$ cat src/rtl/alu_hazard_ctrl.sv
// Decode-stage hazard/forwarding controller: tracks EX/MEM/WB destinations, produces
// operand forwarding selects, load-use stall, EX bubbles and the WB register-file write port.
module alu_hazard_ctrl #(
  parameter int REG_W = 5,
  parameter int CNT_W = 16
) (
  input  logic             clk,
  input  logic             reset,
  input  logic             valid_dec,
  input  logic [REG_W-1:0] ra_dec,
  input  logic [REG_W-1:0] rb_dec,
  input  logic             use_a_dec,
  input  logic             use_b_dec,
  input  logic [REG_W-1:0] RW_dec,
  input  logic             we_dec,
  input  logic             mem_mux_sel_dec,
  input  logic             flush,
  input  logic             mem_busy,
  output logic             stall,
  output logic [1:0]       fwd_a,
  output logic [1:0]       fwd_b,
  output logic             valid_ex,
  output logic             rf_we,
  output logic [REG_W-1:0] rf_waddr,
  output logic [CNT_W-1:0] stall_cnt
);

  // Stage entries: _p0 = EX, _p1 = MEM, _p2 = WB. The load flag only matters in EX
  // (load-use detection and the EX forward path), so it is not carried further.
  logic             vld_p0, we_p0, ld_p0;
  logic [REG_W-1:0] rw_p0;
  logic             vld_p1, we_p1;
  logic [REG_W-1:0] rw_p1;
  logic             vld_p2, we_p2;
  logic [REG_W-1:0] rw_p2;

  logic ex_hit_a, mem_hit_a, wb_hit_a;
  logic ex_hit_b, mem_hit_b, wb_hit_b;
  logic lu;

  function automatic logic hit(input logic v, input logic we,
                               input logic [REG_W-1:0] rw, input logic [REG_W-1:0] r);
    return v & we & (rw == r) & (r != '0);
  endfunction

  function automatic logic [1:0] fwd_enc(input logic use_r, input logic ex_h, input logic ex_ld,
                                         input logic mem_h, input logic wb_h);
    if (!use_r)              return 2'b00;
    else if (ex_h && !ex_ld) return 2'b01;
    else if (mem_h)          return 2'b10;
    else if (wb_h)           return 2'b11;
    else                     return 2'b00;
  endfunction

  function automatic logic [CNT_W-1:0] sat_inc(input logic [CNT_W-1:0] c);
    return (&c) ? c : c + 1'b1;
  endfunction

  always_comb begin
    ex_hit_a  = hit(vld_p0, we_p0, rw_p0, ra_dec);
    mem_hit_a = hit(vld_p1, we_p1, rw_p1, ra_dec);
    wb_hit_a  = hit(vld_p2, we_p2, rw_p2, ra_dec);
    ex_hit_b  = hit(vld_p0, we_p0, rw_p0, rb_dec);
    mem_hit_b = hit(vld_p1, we_p1, rw_p1, rb_dec);
    wb_hit_b  = hit(vld_p2, we_p2, rw_p2, rb_dec);
    fwd_a     = fwd_enc(use_a_dec, ex_hit_a, ld_p0, mem_hit_a, wb_hit_a);
    fwd_b     = fwd_enc(use_b_dec, ex_hit_b, ld_p0, mem_hit_b, wb_hit_b);
    lu        = valid_dec & ld_p0 & ((use_a_dec & ex_hit_a) | (use_b_dec & ex_hit_b));
    stall     = mem_busy | (lu & ~flush);
  end

  assign valid_ex = vld_p0;
  assign rf_we    = vld_p2 & we_p2;
  assign rf_waddr = rw_p2;

  // Decode -> EX -> MEM -> WB; everything freezes while memory is busy
  always_ff @(posedge clk or negedge reset) begin
    if (!reset) begin
      vld_p0 <= 1'b0; we_p0 <= 1'b0; ld_p0 <= 1'b0; rw_p0 <= '0;
      vld_p1 <= 1'b0; we_p1 <= 1'b0; rw_p1 <= '0;
      vld_p2 <= 1'b0; we_p2 <= 1'b0; rw_p2 <= '0;
      stall_cnt <= '0;
    end else if (!mem_busy) begin
      vld_p2 <= vld_p1; we_p2 <= we_p1; rw_p2 <= rw_p1;
      vld_p1 <= vld_p0; we_p1 <= we_p0; rw_p1 <= rw_p0;
      if (flush || lu || !valid_dec) begin
        vld_p0 <= 1'b0; we_p0 <= 1'b0; ld_p0 <= 1'b0; rw_p0 <= '0;
      end else begin
        vld_p0 <= 1'b1; we_p0 <= we_dec; ld_p0 <= mem_mux_sel_dec; rw_p0 <= RW_dec;
      end
      if (lu && !flush) stall_cnt <= sat_inc(stall_cnt);
    end
  end

endmodule

$ cat config.mk
export PLATFORM = asap7
export DESIGN_NAME = alu_hazard_ctrl
export DESIGN_NICKNAME = d
export VERILOG_FILES = /design/src/rtl/alu_hazard_ctrl.sv
export SDC_FILE = /design/constraint.sdc
export NUM_CORES = 1
export LEC_CHECK = 0
export BUFFER_PORTS_ARGS = -buffer_cell BUFx2_ASAP7_75t_R
export CORE_MARGIN = 1
export CORE_UTILIZATION = 55
export CORNER = WC
export CTS_CLUSTER_SIZE = 24
export DETAILED_ROUTE_END_ITERATION = 12
export GPL_ROUTABILITY_DRIVEN = 1
export PLACE_DENSITY_LB_ADDON = 0.2
export SLEW_MARGIN = 10
export SYNTH_ARGS = -nofsm -noshare
export SYNTH_HDL_FRONTEND = slang
export SYNTH_SLANG_ARGS = --single-unit
$ cat constraint.sdc
# times in ps, capacitances in fF
create_clock -name clk -period 620 [get_ports clk]
set_input_delay 31 -clock clk [delete_from_list [all_inputs] [get_ports clk]]
set_output_delay 31 -clock clk [all_outputs]
set_load 2 [all_outputs]
Yosys cells after proc, flatten, opt, wreduce, memory -nomap -nowiden
Index checks and enable logic that the tools add are counted.

storage, ports and cells
  input port bits = 24
  register bits after elaboration = 38

operators by class
  reduce and logical (&&, ||, !) cells = 12
  equality and inequality tests = 6
  muxes and demuxes = 12
  $add $sub $neg = 1
  bitwise logic cells = 25

operator list
  cell                                                             number
  5-bit == test                                                    6
  1-bit bitwise AND                                                20
  16-bit by 1-bit adder with 16-bit output, second input constant  1
  2-bit 2-to-1 mux                                                 8
  16-bit AND reduction                                             1
  5-bit nonzero test                                               2
  5-bit 2-to-1 mux                                                 1
  1-bit logical AND                                                3
  1-bit zero test                                                  3
  1-bit 2-to-1 mux                                                 3
  1-bit inverter                                                   3
  3-bit AND reduction                                              1
  1-bit logical OR                                                 2
  1-bit OR                                                         2

Longest topological paths before layout
Gate-level depths: netlist (run 1).

  word-level depth = 9
  mapped depth = 7
  gate-level depth less buffers = 6

Worst setup path before layout (run 1)
Ideal clock, no wire load.

  kind = register -> register
  start point = register rw_p0[2]
  end point = register stall_cnt[10]
  library setup time = 39.1 ps
  required time = 580.9 ps
  clock period less this slack = 470.6 ps
  stages on the path, launching flop included = 8
  path slack = 149.4 ps
  data arrival time = 431.5 ps
  cells stage by stage = DFFASRHQNx1 > XOR2x1 > AND4x1 > AND4x1 > AO22x2 > BUFx4f > AND5x1 > XNOR2x1

on the way
  longest elaborated chain between the ends = 8

ends and longest elaborated chain
  what                                      line  RTL
  from (decl)                               31    logic [REG_W-1:0] rw_p0;
  from (signal assigned)                    79    vld_p0 <= 1'b0; we_p0 <= 1'b0; ld_p0 <= 1'b0; rw_p0 <= '0;
  from (signal assigned)                    87    vld_p0 <= 1'b0; we_p0 <= 1'b0; ld_p0 <= 1'b0; rw_p0 <= '0;
  from (signal assigned)                    89    vld_p0 <= 1'b1; we_p0 <= we_dec; ld_p0 <= mem_mux_sel_dec; rw_p0 <= RW_dec;
  5-bit == test                             43    return v & we & (rw == r) & (r != '0);
  1-bit bitwise AND (2 in a row)            43
  1-bit bitwise AND                         68    lu = valid_dec & ld_p0 & ((use_a_dec & ex_hit_a) | (use_b_dec & ex_hit_b));
  1-bit OR (*)                              68
  1-bit bitwise AND (*)                     68
  1-bit logical AND (*)                     91    if (lu && !flush) stall_cnt <= sat_inc(stall_cnt);
  3-bit AND reduction (no source line) (*)  n/a
  to (signal assigned)                      91
  to (decl)                                 25    output logic [CNT_W-1:0] stall_cnt

Mark *: on every way between the ends. The rest lies on a longest branch, timed or not.
A chain may end at the register's enable or synchronous reset.

Worst setup path after layout (run 1)
  start point = register rw_p0[4]
  end point = output stall

on the way
  longest elaborated chain between the ends = 8

ends and longest elaborated chain
  what                            line  RTL
  5-bit == test                   43
  1-bit bitwise AND (2 in a row)  43
  1-bit bitwise AND               68
  1-bit OR (*)                    68
  1-bit bitwise AND (*)           68
  1-bit bitwise AND (*)           69    stall = mem_busy | (lu & ~flush);
  1-bit OR (*)                    69
  to (decl)                       19    output logic stall,

Marks and branches as above.

==> flow_summary.toml, run 1 <==
[status]
outcome = "completed"

[critical_path]
crit_path_start_kind = "flop"
cp_data_arrival_time_ps = 559
cp_common_cell = "AND4x1"
critical_path.max_fanout = 17
rr_worst_depth = 6
reg2reg_slack_ps = 107
r2r-end = "we_p0"
r2r-start = "rw_p0[4]"
max_stage_delay_ps = 126
worstSetupPathType = "reg -> out"
crit_chain = "XOR2x1, AND4x1, AND4x1, AO22x2, AND3x1, AO21x1, BUFx2"
cpMaxStageDelayCell = "DFFASRHQNx1"
cp.required_ps = 589
end_kind = "output pin"

[placed_design]
place_area_sq_um = 41.2
numPortBuffers = 51
dp_hpwl_microns = 480
place_inst = 379
gp_congestion = 0.534

[yosys]
synth_cell_types = 29
synth_flop_cell = "DFFASRHQNx1"
yosysTopAreaCell = "DFFASRHQNx1"
yosys_warnings = 1
synth_fa_ha_area_share_pct = 0
syn_area_sq_um = 34.8
yosysMostFrequentCell = "INVx1"
ys_ff_latch = 38
synth_compound_area_share_pct = 11.1
synth_comb_area_leader = "XOR/XNOR gates"
synth_top_area_share_pct = 41.4
ys_async_sr_fraction_pct = 100
synthTopCellsByArea = "DFFASRHQNx1 41%, XNOR2x2 6.5%, INVx1 6.3%"
synth_xor_area_share_pct = 19.8
synth-simple-area-share_pct = 19.3
synth_commonest_cells = "50 x INVx1, 38 x DFFASRHQNx1, 17 x NAND2x1, 14 x OA21x2, 14 x XNOR2x2"
ys_seq_area_share_pct = 41.4
syn-instance-count = 240
syn_avg_cell_area_sq_um = 0.145

[clock_network]
cts_hold_buffers = 15
clk_latency_ps = 82
cts.htree.levels = 2
cts_tree = "done"
cts_num_sinks = 38
cts.path.max_buffers = 2
cts_buffers = 5
post_cts_resize_count = 0
ctsRootBufferMaster = "BUFx2"
path_clk_slew_ps = 59
cts_setup_buffers = 0

[global_routing]
grt-ovfl-total = 0
grt_use_total_pct = 8.02
grt_max_degree = 39
grt_pass1_wl_microns = 1020
grt_pass1_vias = 2300

[sta]
hold_viol_final = 0
period_minus_slack_ps = 590
max_freq_mhz = 1690
tightest_slew_ps = 250
setup_viol = 0
rsz0062_at_grt = "no"
drv_slew = 0
timing.final.crit_share_pct = 95.2
slew_headroom_pct = 21.9
skew_ps = 10.6
tns_ps = 0

[die]
ioPinCount = 52
start_util_pct = 56.3
dieWidth_microns = 9.95
coreArea_sq_um = 61.7
fp.dieH_microns = 9.95
fp-row-count = 29
fp.dieArea_sq_um = 99.0

[routing]
drt_wl_total_microns = 612
highest_layer = "M5"
num_vias = 2468
m4_length_microns = 58
ant_nets = 0
m2_length_microns = 225
drt_iter0_markers = 25
drc = 0
routed_via_density = 6.12
wire_per_inst_microns = 1.52
dr.pass1.iters = 2
wl_m3_microns = 293

[worst_hold_path]
hold_class = "in -> async"

[power]
power_density_mw_per_mm2 = 2510
p_leak_uw = 0.410
finalPower_uw = 108
ir_drop_uv = 885

[layout]
drive_above_1_share_pct = 34.5
stdcell_count = 403
multi_input_area_sq_um = 17.4
final_area_sq_um = 42.9
finalNetCount = 368
areaGrowthSynthToFinish_pct = 23.5
antennaDiodeCount = 0
regArea_sq_um = 14.4
fill_cells = 346

[job]
cap_violations = 0
critical path: cells and delay by family, from the launching register on:
| kind | cells | cell delay [ps] |
|---|---|---|
| xor gates and xnor gates | 1 | 46 |
| AOI/OAI and AO/OA | 2 | 110 |
| DFF | 1 | 126 |
| buffers and inverters | 1 | 33 |
| and+or+nand+nor | 3 | 161 |
stage by stage:
| stage | worst slack [ps] | hold slack (ps) | utilization, % |
|---|---|---|---|
| 4_1_cts | 36.0 | 2.83 | 69.4 |
| 3_3_place_gp | 129 | 65.5 | 66.7 |
| 3_5_place_dp | 120 | 66.4 | 66.7 |
| 6_report | 30.0 | 7.08 | 69.5 |
| 5_1_grt | 13.0 | 12.5 | 69.5 |
| 2_1_floorplan | 149 | 2.75 | - |
routing by layer:
layer,vias to the layer above,track usage (%)
M1,934,-
M2,1346,17.8
M3,151,15.8
M4,37,2.56
M5,0,3.24
M6,0,0
M7,-,0
state kept, by name, summed over array words and instances (netlist names):
| signal | count |
|---|---|
| stall_cnt | 16 |
| rf_waddr | 5 |
| rw_p0 | 5 |
| rw_p1 | 5 |
| ld_p0 | 1 |
| valid_ex | 1 |
| vld_p1 | 1 |
| vld_p2 | 1 |
| we_p0 | 1 |
| we_p1 | 1 |
| we_p2 | 1 |
cells in the final DEF (no fill, tap or decap):
cell type / synthesis / layout
XNOR2x2: 14 / 14
OA21x2: 14 / 14
OR5x1: 6 / 6
AO21x1: 3 / 3
XNOR2x1: 12 / 12
NAND2x1: 17 / 17
AND2x2: 3 / 3
BUFx2: 6 / 74
AOI211x1: 1 / 1
OR3x1: 4 / 4
XOR2x2: 7 / 7
DFFASRHQNx1: 38 / 38
OR2x2: 1 / 1
OR4x1: 5 / 5
NOR2x1: 8 / 8
OAI21x1: 2 / 2
AO22x1: 10 / 10
AND3x1: 4 / 4
OA222x2: 1 / 1
AND4x1: 12 / 12
OR3x2: 1 / 1
INVx1: 50 / 50
OA211x2: 1 / 1
XOR2x1: 8 / 8
TIEHIx1: 1 / 38
INVx3: 0 / 1
INVx4: 0 / 1
AND5x1: 8 / 8
AO22x2: 1 / 1
final cells by class:
class	instances	area share, %
clock buffer	6	1.02
sequential	38	33.6
timing repair buffer	68	11.5
multi-input combinational	143	40.6
inverter	50	5.10
clock inverter	2	0.374
tap	58	3.94
tie	38	3.87
report_power, final:
| group | switching, uW | total [uW] | leakage, uW | internal, uW |
|---|---|---|---|---|
| combinational | 11.7 | 26.9 | 0.304 | 14.9 |
| sequential | 4.36 | 52.6 | 0.0985 | 48.1 |
| clock | 19.2 | 28.1 | 0.00813 | 8.92 |
| total | 35.3 | 108 | 0.410 | 71.9 |
how the worst max path moves through the flow:
stage | start | end | cells after the start
6_report | rw_p0[4] | stall | 7
2_1_floorplan | rw_p0[2] | stall_cnt[10] | 7
4_1_cts | rw_p0[4] | stall | 7
3_5_place_dp | rw_p0[4] | rw_p0[3] | 6
3_3_place_gp | rw_p0[0] | rw_p0[0] | 6
5_1_grt | rw_p0[4] | stall | 7
cells by family (layout without fill, tap and decap cells):
| logic type | after synthesis | after routing |
|---|---|---|
| compound gates | 33 | 33 |
| xor+xnor | 41 | 41 |
| flops | 38 | 38 |
| simple gates | 69 | 69 |
| buf+inv | 58 | 126 |
| other cells | 1 | 38 |
(Power assumes the default switching activity.)
==> run 2, diff against run 1 <==
--- a/config.mk
+++ b/config.mk
@@ -6,6 +6,7 @@
 export NUM_CORES = 1
 export LEC_CHECK = 0
 export BUFFER_PORTS_ARGS = -buffer_cell BUFx2_ASAP7_75t_R
+export CORE_ASPECT_RATIO = 1.2
 export CORE_MARGIN = 1
 export CORE_UTILIZATION = 55
 export CORNER = WC
==> run 2 against run 1 <==
Clock power up 2%. Hold slack better by 2.6 ps. Final area up 0.31%. Sequential power about the same.
==> flow_summary.toml, run 2 (synthesis results as in run 1) <==
[global_routing]
grt_pass1_vias = 2324
grt-ovfl-total = 0
grt_use_total_pct = 8.29
grt_max_degree = 39
grt_pass1_wl_microns = 1060

[routing]
wl_m3_microns = 335
drc = 0
ant_nets = 0
drt_iter0_markers = 37
routed_via_density = 5.97
m2_length_microns = 230
drt_wl_total_microns = 636
wire_per_inst_microns = 1.56
num_vias = 2429
m4_length_microns = 48
dr.pass1.iters = 4

[layout]
largest_reg_flops = 16
stdcell_count = 407
drive_above_1_share_pct = 34.5
antennaDiodeCount = 0
layout_common_cells = "73 x BUFx2, 50 x INVx1, 38 x DFFASRHQNx1, 38 x TIEHIx1, 17 x NAND2x1"
areaGrowthSynthToFinish_pct = 23.9
largest-register = "stall_cnt"
final_common_cell = "BUFx2"
fill_cells = 323
finalNetCount = 368

[critical_path]
crit_path_start_kind = "flop"
end_kind = "output pin"
cp.required_ps = 589
critical_path.max_fanout = 17
cp_data_arrival_time_ps = 548
worstSetupPathType = "reg -> out"

[clock_network]
ctsRootBufferMaster = "BUFx2"
clk_latency_ps = 82
cts_tree = "done"
cts_buffers = 5
path_clk_slew_ps = 61
cts.path.max_buffers = 2
cts.htree.levels = 2
cts_hold_buffers = 15
cts_num_sinks = 38
cts_setup_buffers = 0
post_cts_resize_count = 0

[sta]
setup_viol = 0
max_freq_mhz = 1730
tightest_slew_ps = 254
hold_viol_final = 0
skew_ps = 8.98
drv_slew = 0
tns_ps = 0
period_minus_slack_ps = 579
slew_headroom_pct = 20.6
timing.final.crit_share_pct = 93.4
setup_ws_ps = 40.8
rsz0062_at_grt = "no"

[power]
ir_drop_uv = 698
power_density_mw_per_mm2 = 2520
p_leak_uw = 0.411
finalPower_uw = 108

[placed_design]
place_inst = 383
dp_hpwl_microns = 487
dp_slack_ps = 126
numPortBuffers = 51
gp_congestion = 0.543

[worst_hold_path]
hold_class = "in -> async"

[status]
outcome = "completed"

[die]
start_util_pct = 57.8
ioPinCount = 52
coreArea_sq_um = 60.1
fp-row-count = 31
fp.dieArea_sq_um = 99.1
fp.dieH_microns = 10.7
dieWidth_microns = 9.26

[job]
cap_violations = 0
run 2: cell types whose count changed in the layout (fill, tap and decap cells not counted):
cell | before | now
BUFx2 | 74 | 73
INVx3 | 1 | 2
INVx4 | 1 | 0
INVx5 | 0 | 1
run 2: worst paths after layout:
kind,startpoint,end,slack (ps),cells past startpoint
worst max-delay path,rw_p0[4],stall,41,7
worst min-delay path,reset,stall_cnt[1],10,2
worst max register to register,rw_p0[4],rw_p0[0],116,6
worst min register to register,stall_cnt[11],stall_cnt[11],90,1
max in group asynchronous,reset,stall_cnt[10],544,2
min in group clk,mem_mux_sel_dec,ld_p0,22,4
run 2: cell type report:
type | instances | area (sq um) | share of cell area (%)
clock buffers | 5 | 0.365 | 0.847
clock inverters | 3 | 0.248 | 0.576
inverters | 50 | 2.19 | 5.08
multi-input cells | 143 | 17.4 | 40.5
flip-flops and latches | 38 | 14.4 | 33.5
well taps | 62 | 1.81 | 4.20
tie cells | 38 | 1.66 | 3.86
repair buffers | 68 | 4.96 | 11.5
run 2: critical path, stage by stage, from the launching register on:
cell and delay, ps:
DFFASRHQNx1 122, XOR2x1 44, AND4x1 45, AND4x1 58
AO22x2 78, AND3x1 54, AO21x1 31, BUFx2 33
run 2: power breakdown:
| part | internal (uW) | leakage, uW | switching (uW) |
|---|---|---|---|
| Clock | 8.54 | 0.00860 | 20.3 |
| Sequential | 48.1 | 0.0985 | 4.20 |
| Combinational | 14.9 | 0.304 | 11.9 |
run 2: metrics by stage:
stage | hold WS (ps) | utilization [%] | instance area, sq um
4_1_cts | 0.150 | 71.5 | 43.0
6_report | 9.71 | 71.6 | 43.1
5_1_grt | 11.7 | 71.6 | 43.1
3_5_place_dp | 66.0 | 68.7 | 41.3
2_1_floorplan | 2.75 | - | 36.4
3_3_place_gp | 65.7 | 68.7 | 41.3
run 2: layer usage:
metal  vias to the layer above  part of all wire, %  GRT usage (%)
M1                         939                    -              -
M2                        1347                   36           17.3
M3                         121                   53           17.6
M4                          22                  7.5           2.79
M5                           0                  3.5           2.66
M6                           0                    0              0
M7                           -                    0              0
==> run 3, diff against run 2 <==
--- a/config.mk
+++ b/config.mk
@@ -13,7 +13,8 @@
 export CTS_CLUSTER_SIZE = 24
 export DETAILED_ROUTE_END_ITERATION = 12
 export GPL_ROUTABILITY_DRIVEN = 1
-export PLACE_DENSITY_LB_ADDON = 0.2
+export MAX_ROUTING_LAYER = M5
+export PLACE_DENSITY = 0.92
 export SLEW_MARGIN = 10
 export SYNTH_ARGS = -nofsm -noshare
 export SYNTH_HDL_FRONTEND = slang
==> run 3 against run 2 <==
Critical path depth unchanged. Hold slack improved by 4.4 ps. Cell count unchanged.
==> flow_summary.toml, run 3 (synthesis results as in run 1) <==
[sta]
drv_slew = 0
skew_ps = 8.96
timing.final.crit_share_pct = 93.6
setup_viol = 0
fin_hold_ws_ps = 14.1
max_freq_mhz = 1720
rsz0062_at_grt = "no"
slew_headroom_pct = 21.1
setup_ws_ps = 39.4
hold_viol_final = 0
tns_ps = 0
period_minus_slack_ps = 581
tightest_slew_ps = 253

[layout]
largest-register = "stall_cnt"
final_common_cell = "BUFx2"
finalNetCount = 368
largest_reg_flops = 16
antennaDiodeCount = 0
drive_above_1_share_pct = 34.5
areaGrowthSynthToFinish_pct = 24.1
layout_common_cells = "73 x BUFx2, 50 x INVx1, 38 x DFFASRHQNx1, 38 x TIEHIx1, 17 x NAND2x1"

[placed_design]
numPortBuffers = 51
dp_slack_ps = 123
dp_hpwl_microns = 502
gp_congestion = 0.610

[clock_network]
cts_num_sinks = 38
cts_setup_buffers = 0
cts_hold_buffers = 15
ctsRootBufferMaster = "BUFx2"
post_cts_resize_count = 0
cts.htree.levels = 2
cts.path.max_buffers = 2
cts_buffers = 5
path_clk_slew_ps = 56
cts_tree = "done"
clk_latency_ps = 80

[global_routing]
grt_pass1_wl_microns = 1090
grt_max_degree = 39
grt_pass1_vias = 2349
grt-ovfl-total = 0
grt_use_total_pct = 11.1

[die]
fp.dieH_microns = 10.7
start_util_pct = 57.8
dieWidth_microns = 9.26
ioPinCount = 52
fp-row-count = 31
fp.dieArea_sq_um = 99.1
coreArea_sq_um = 60.1

[routing]
ant_nets = 0
routed_via_density = 5.98
drt_wl_total_microns = 654
wire_per_inst_microns = 1.61
dr.pass1.iters = 3
drc = 0
num_vias = 2434
drt_iter0_markers = 64

[worst_hold_path]
hold_class = "in -> async"

[critical_path]
end_kind = "output pin"
critical_path.top_delay_family = "simple AND/OR/NAND/NOR gates"
cp_common_cell = "AND4x1"
crit_chain = "XOR2x1, AND4x1, AND4x1, AO22x2, AND3x1, AO21x1, BUFx2"
cpMaxStageDelayCell = "DFFASRHQNx1"
cp.required_ps = 589
rr_worst_depth = 6
worstSetupPathType = "reg -> out"
r2r-start = "rw_p0[4]"
critical_path.max_fanout = 17
cp_data_arrival_time_ps = 550
max_stage_delay_ps = 120
reg2reg_slack_ps = 110
r2r-end = "rw_p0[2]"
cp_num_buf_inv = 1
crit_path_start_kind = "flop"

[status]
outcome = "completed"

[power]
seqPwrFrac_pct = 47.5
switching_share_pct = 31.8
power.share.clock_pct = 27.9
p_leak_uw = 0.412
p_int_uw = 74.8
ir_drop_uv = 737
power_switching_uw = 35.0
comb_power_share_pct = 24.6
power_density_mw_per_mm2 = 2560

[job]
cap_violations = 0
-- run 3: cell types whose count changed in the layout (fill, tap and decap cells not counted) --
cell / before / now
BUFx8: 0 / 1
INVx5: 1 / 0
-- run 3: power by group through the flow --
stage / Sequential, uW / Clock (uW) / Combinational, uW
finish: 52.4 / 30.7 / 27.1
floorplan: 53.2 / 0 / 18.9
detailed placement: 53.9 / 0 / 25.7
global placement: 53.8 / 0 / 25.3
global route: 52.7 / 32.6 / 28.5
CTS: 52.5 / 31.2 / 27.0
-- run 3: how the worst max path moves through the flow --
stage                     depth (start not counted)    startpoint            end  slack, ps
after floorplan                                   7      rw_p0[2]  stall_cnt[10]        149
after global placement                            6      rw_p0[0]       rw_p0[2]        127
after detailed placement                          6  stall_cnt[8]   stall_cnt[9]        123
after CTS                                         7      rw_p0[4]          stall         41
after global routing                              7      rw_p0[4]          stall         21
final                                             7      rw_p0[4]          stall         39
-- run 3: metrics by stage --
stage,power [uW],utilization [%],std cells,area (sq um)
global route,114,71.7,407,43.1
global placement,79.2,68.7,383,41.3
floorplan,72.1,-,277,36.4
finish,110,71.7,407,43.1
detailed placement,79.6,68.7,383,41.3
CTS,111,71.6,406,43.1
-- run 3: worst register-to-register path, delay by kind of cell, from the launching register on --
kind	cells	stage delay [ps]
compound gates	3	229
xor+xnor	1	44
flops	1	120
simple gates	2	110
-- run 3: final cells by class --
type                    instances  area, sq um
clock inverters                 2        0.146
well taps                      62         1.81
clock buffers                   6        0.539
tie cells                      38         1.66
inverters                      50         2.19
flip-flops and latches         38         14.4
repair buffers                 68         4.96
multi-input cells             143         17.4
fillers                       318         17.0
-- run 3: per-layer routing --
layer / routed length [microns] / share of wire, % / vias to the layer above / GRT usage, %
M2: 222 / 34 / 1314 / 17.6
M1: - / - / 932 / -
M6: 0 / 0 / 0 / -
M7: 0 / 0 / - / -
M3: 351 / 54 / 165 / 18.7
M5: 15 / 2.3 / 0 / 2.23
M4: 63 / 9.6 / 23 / 2.79
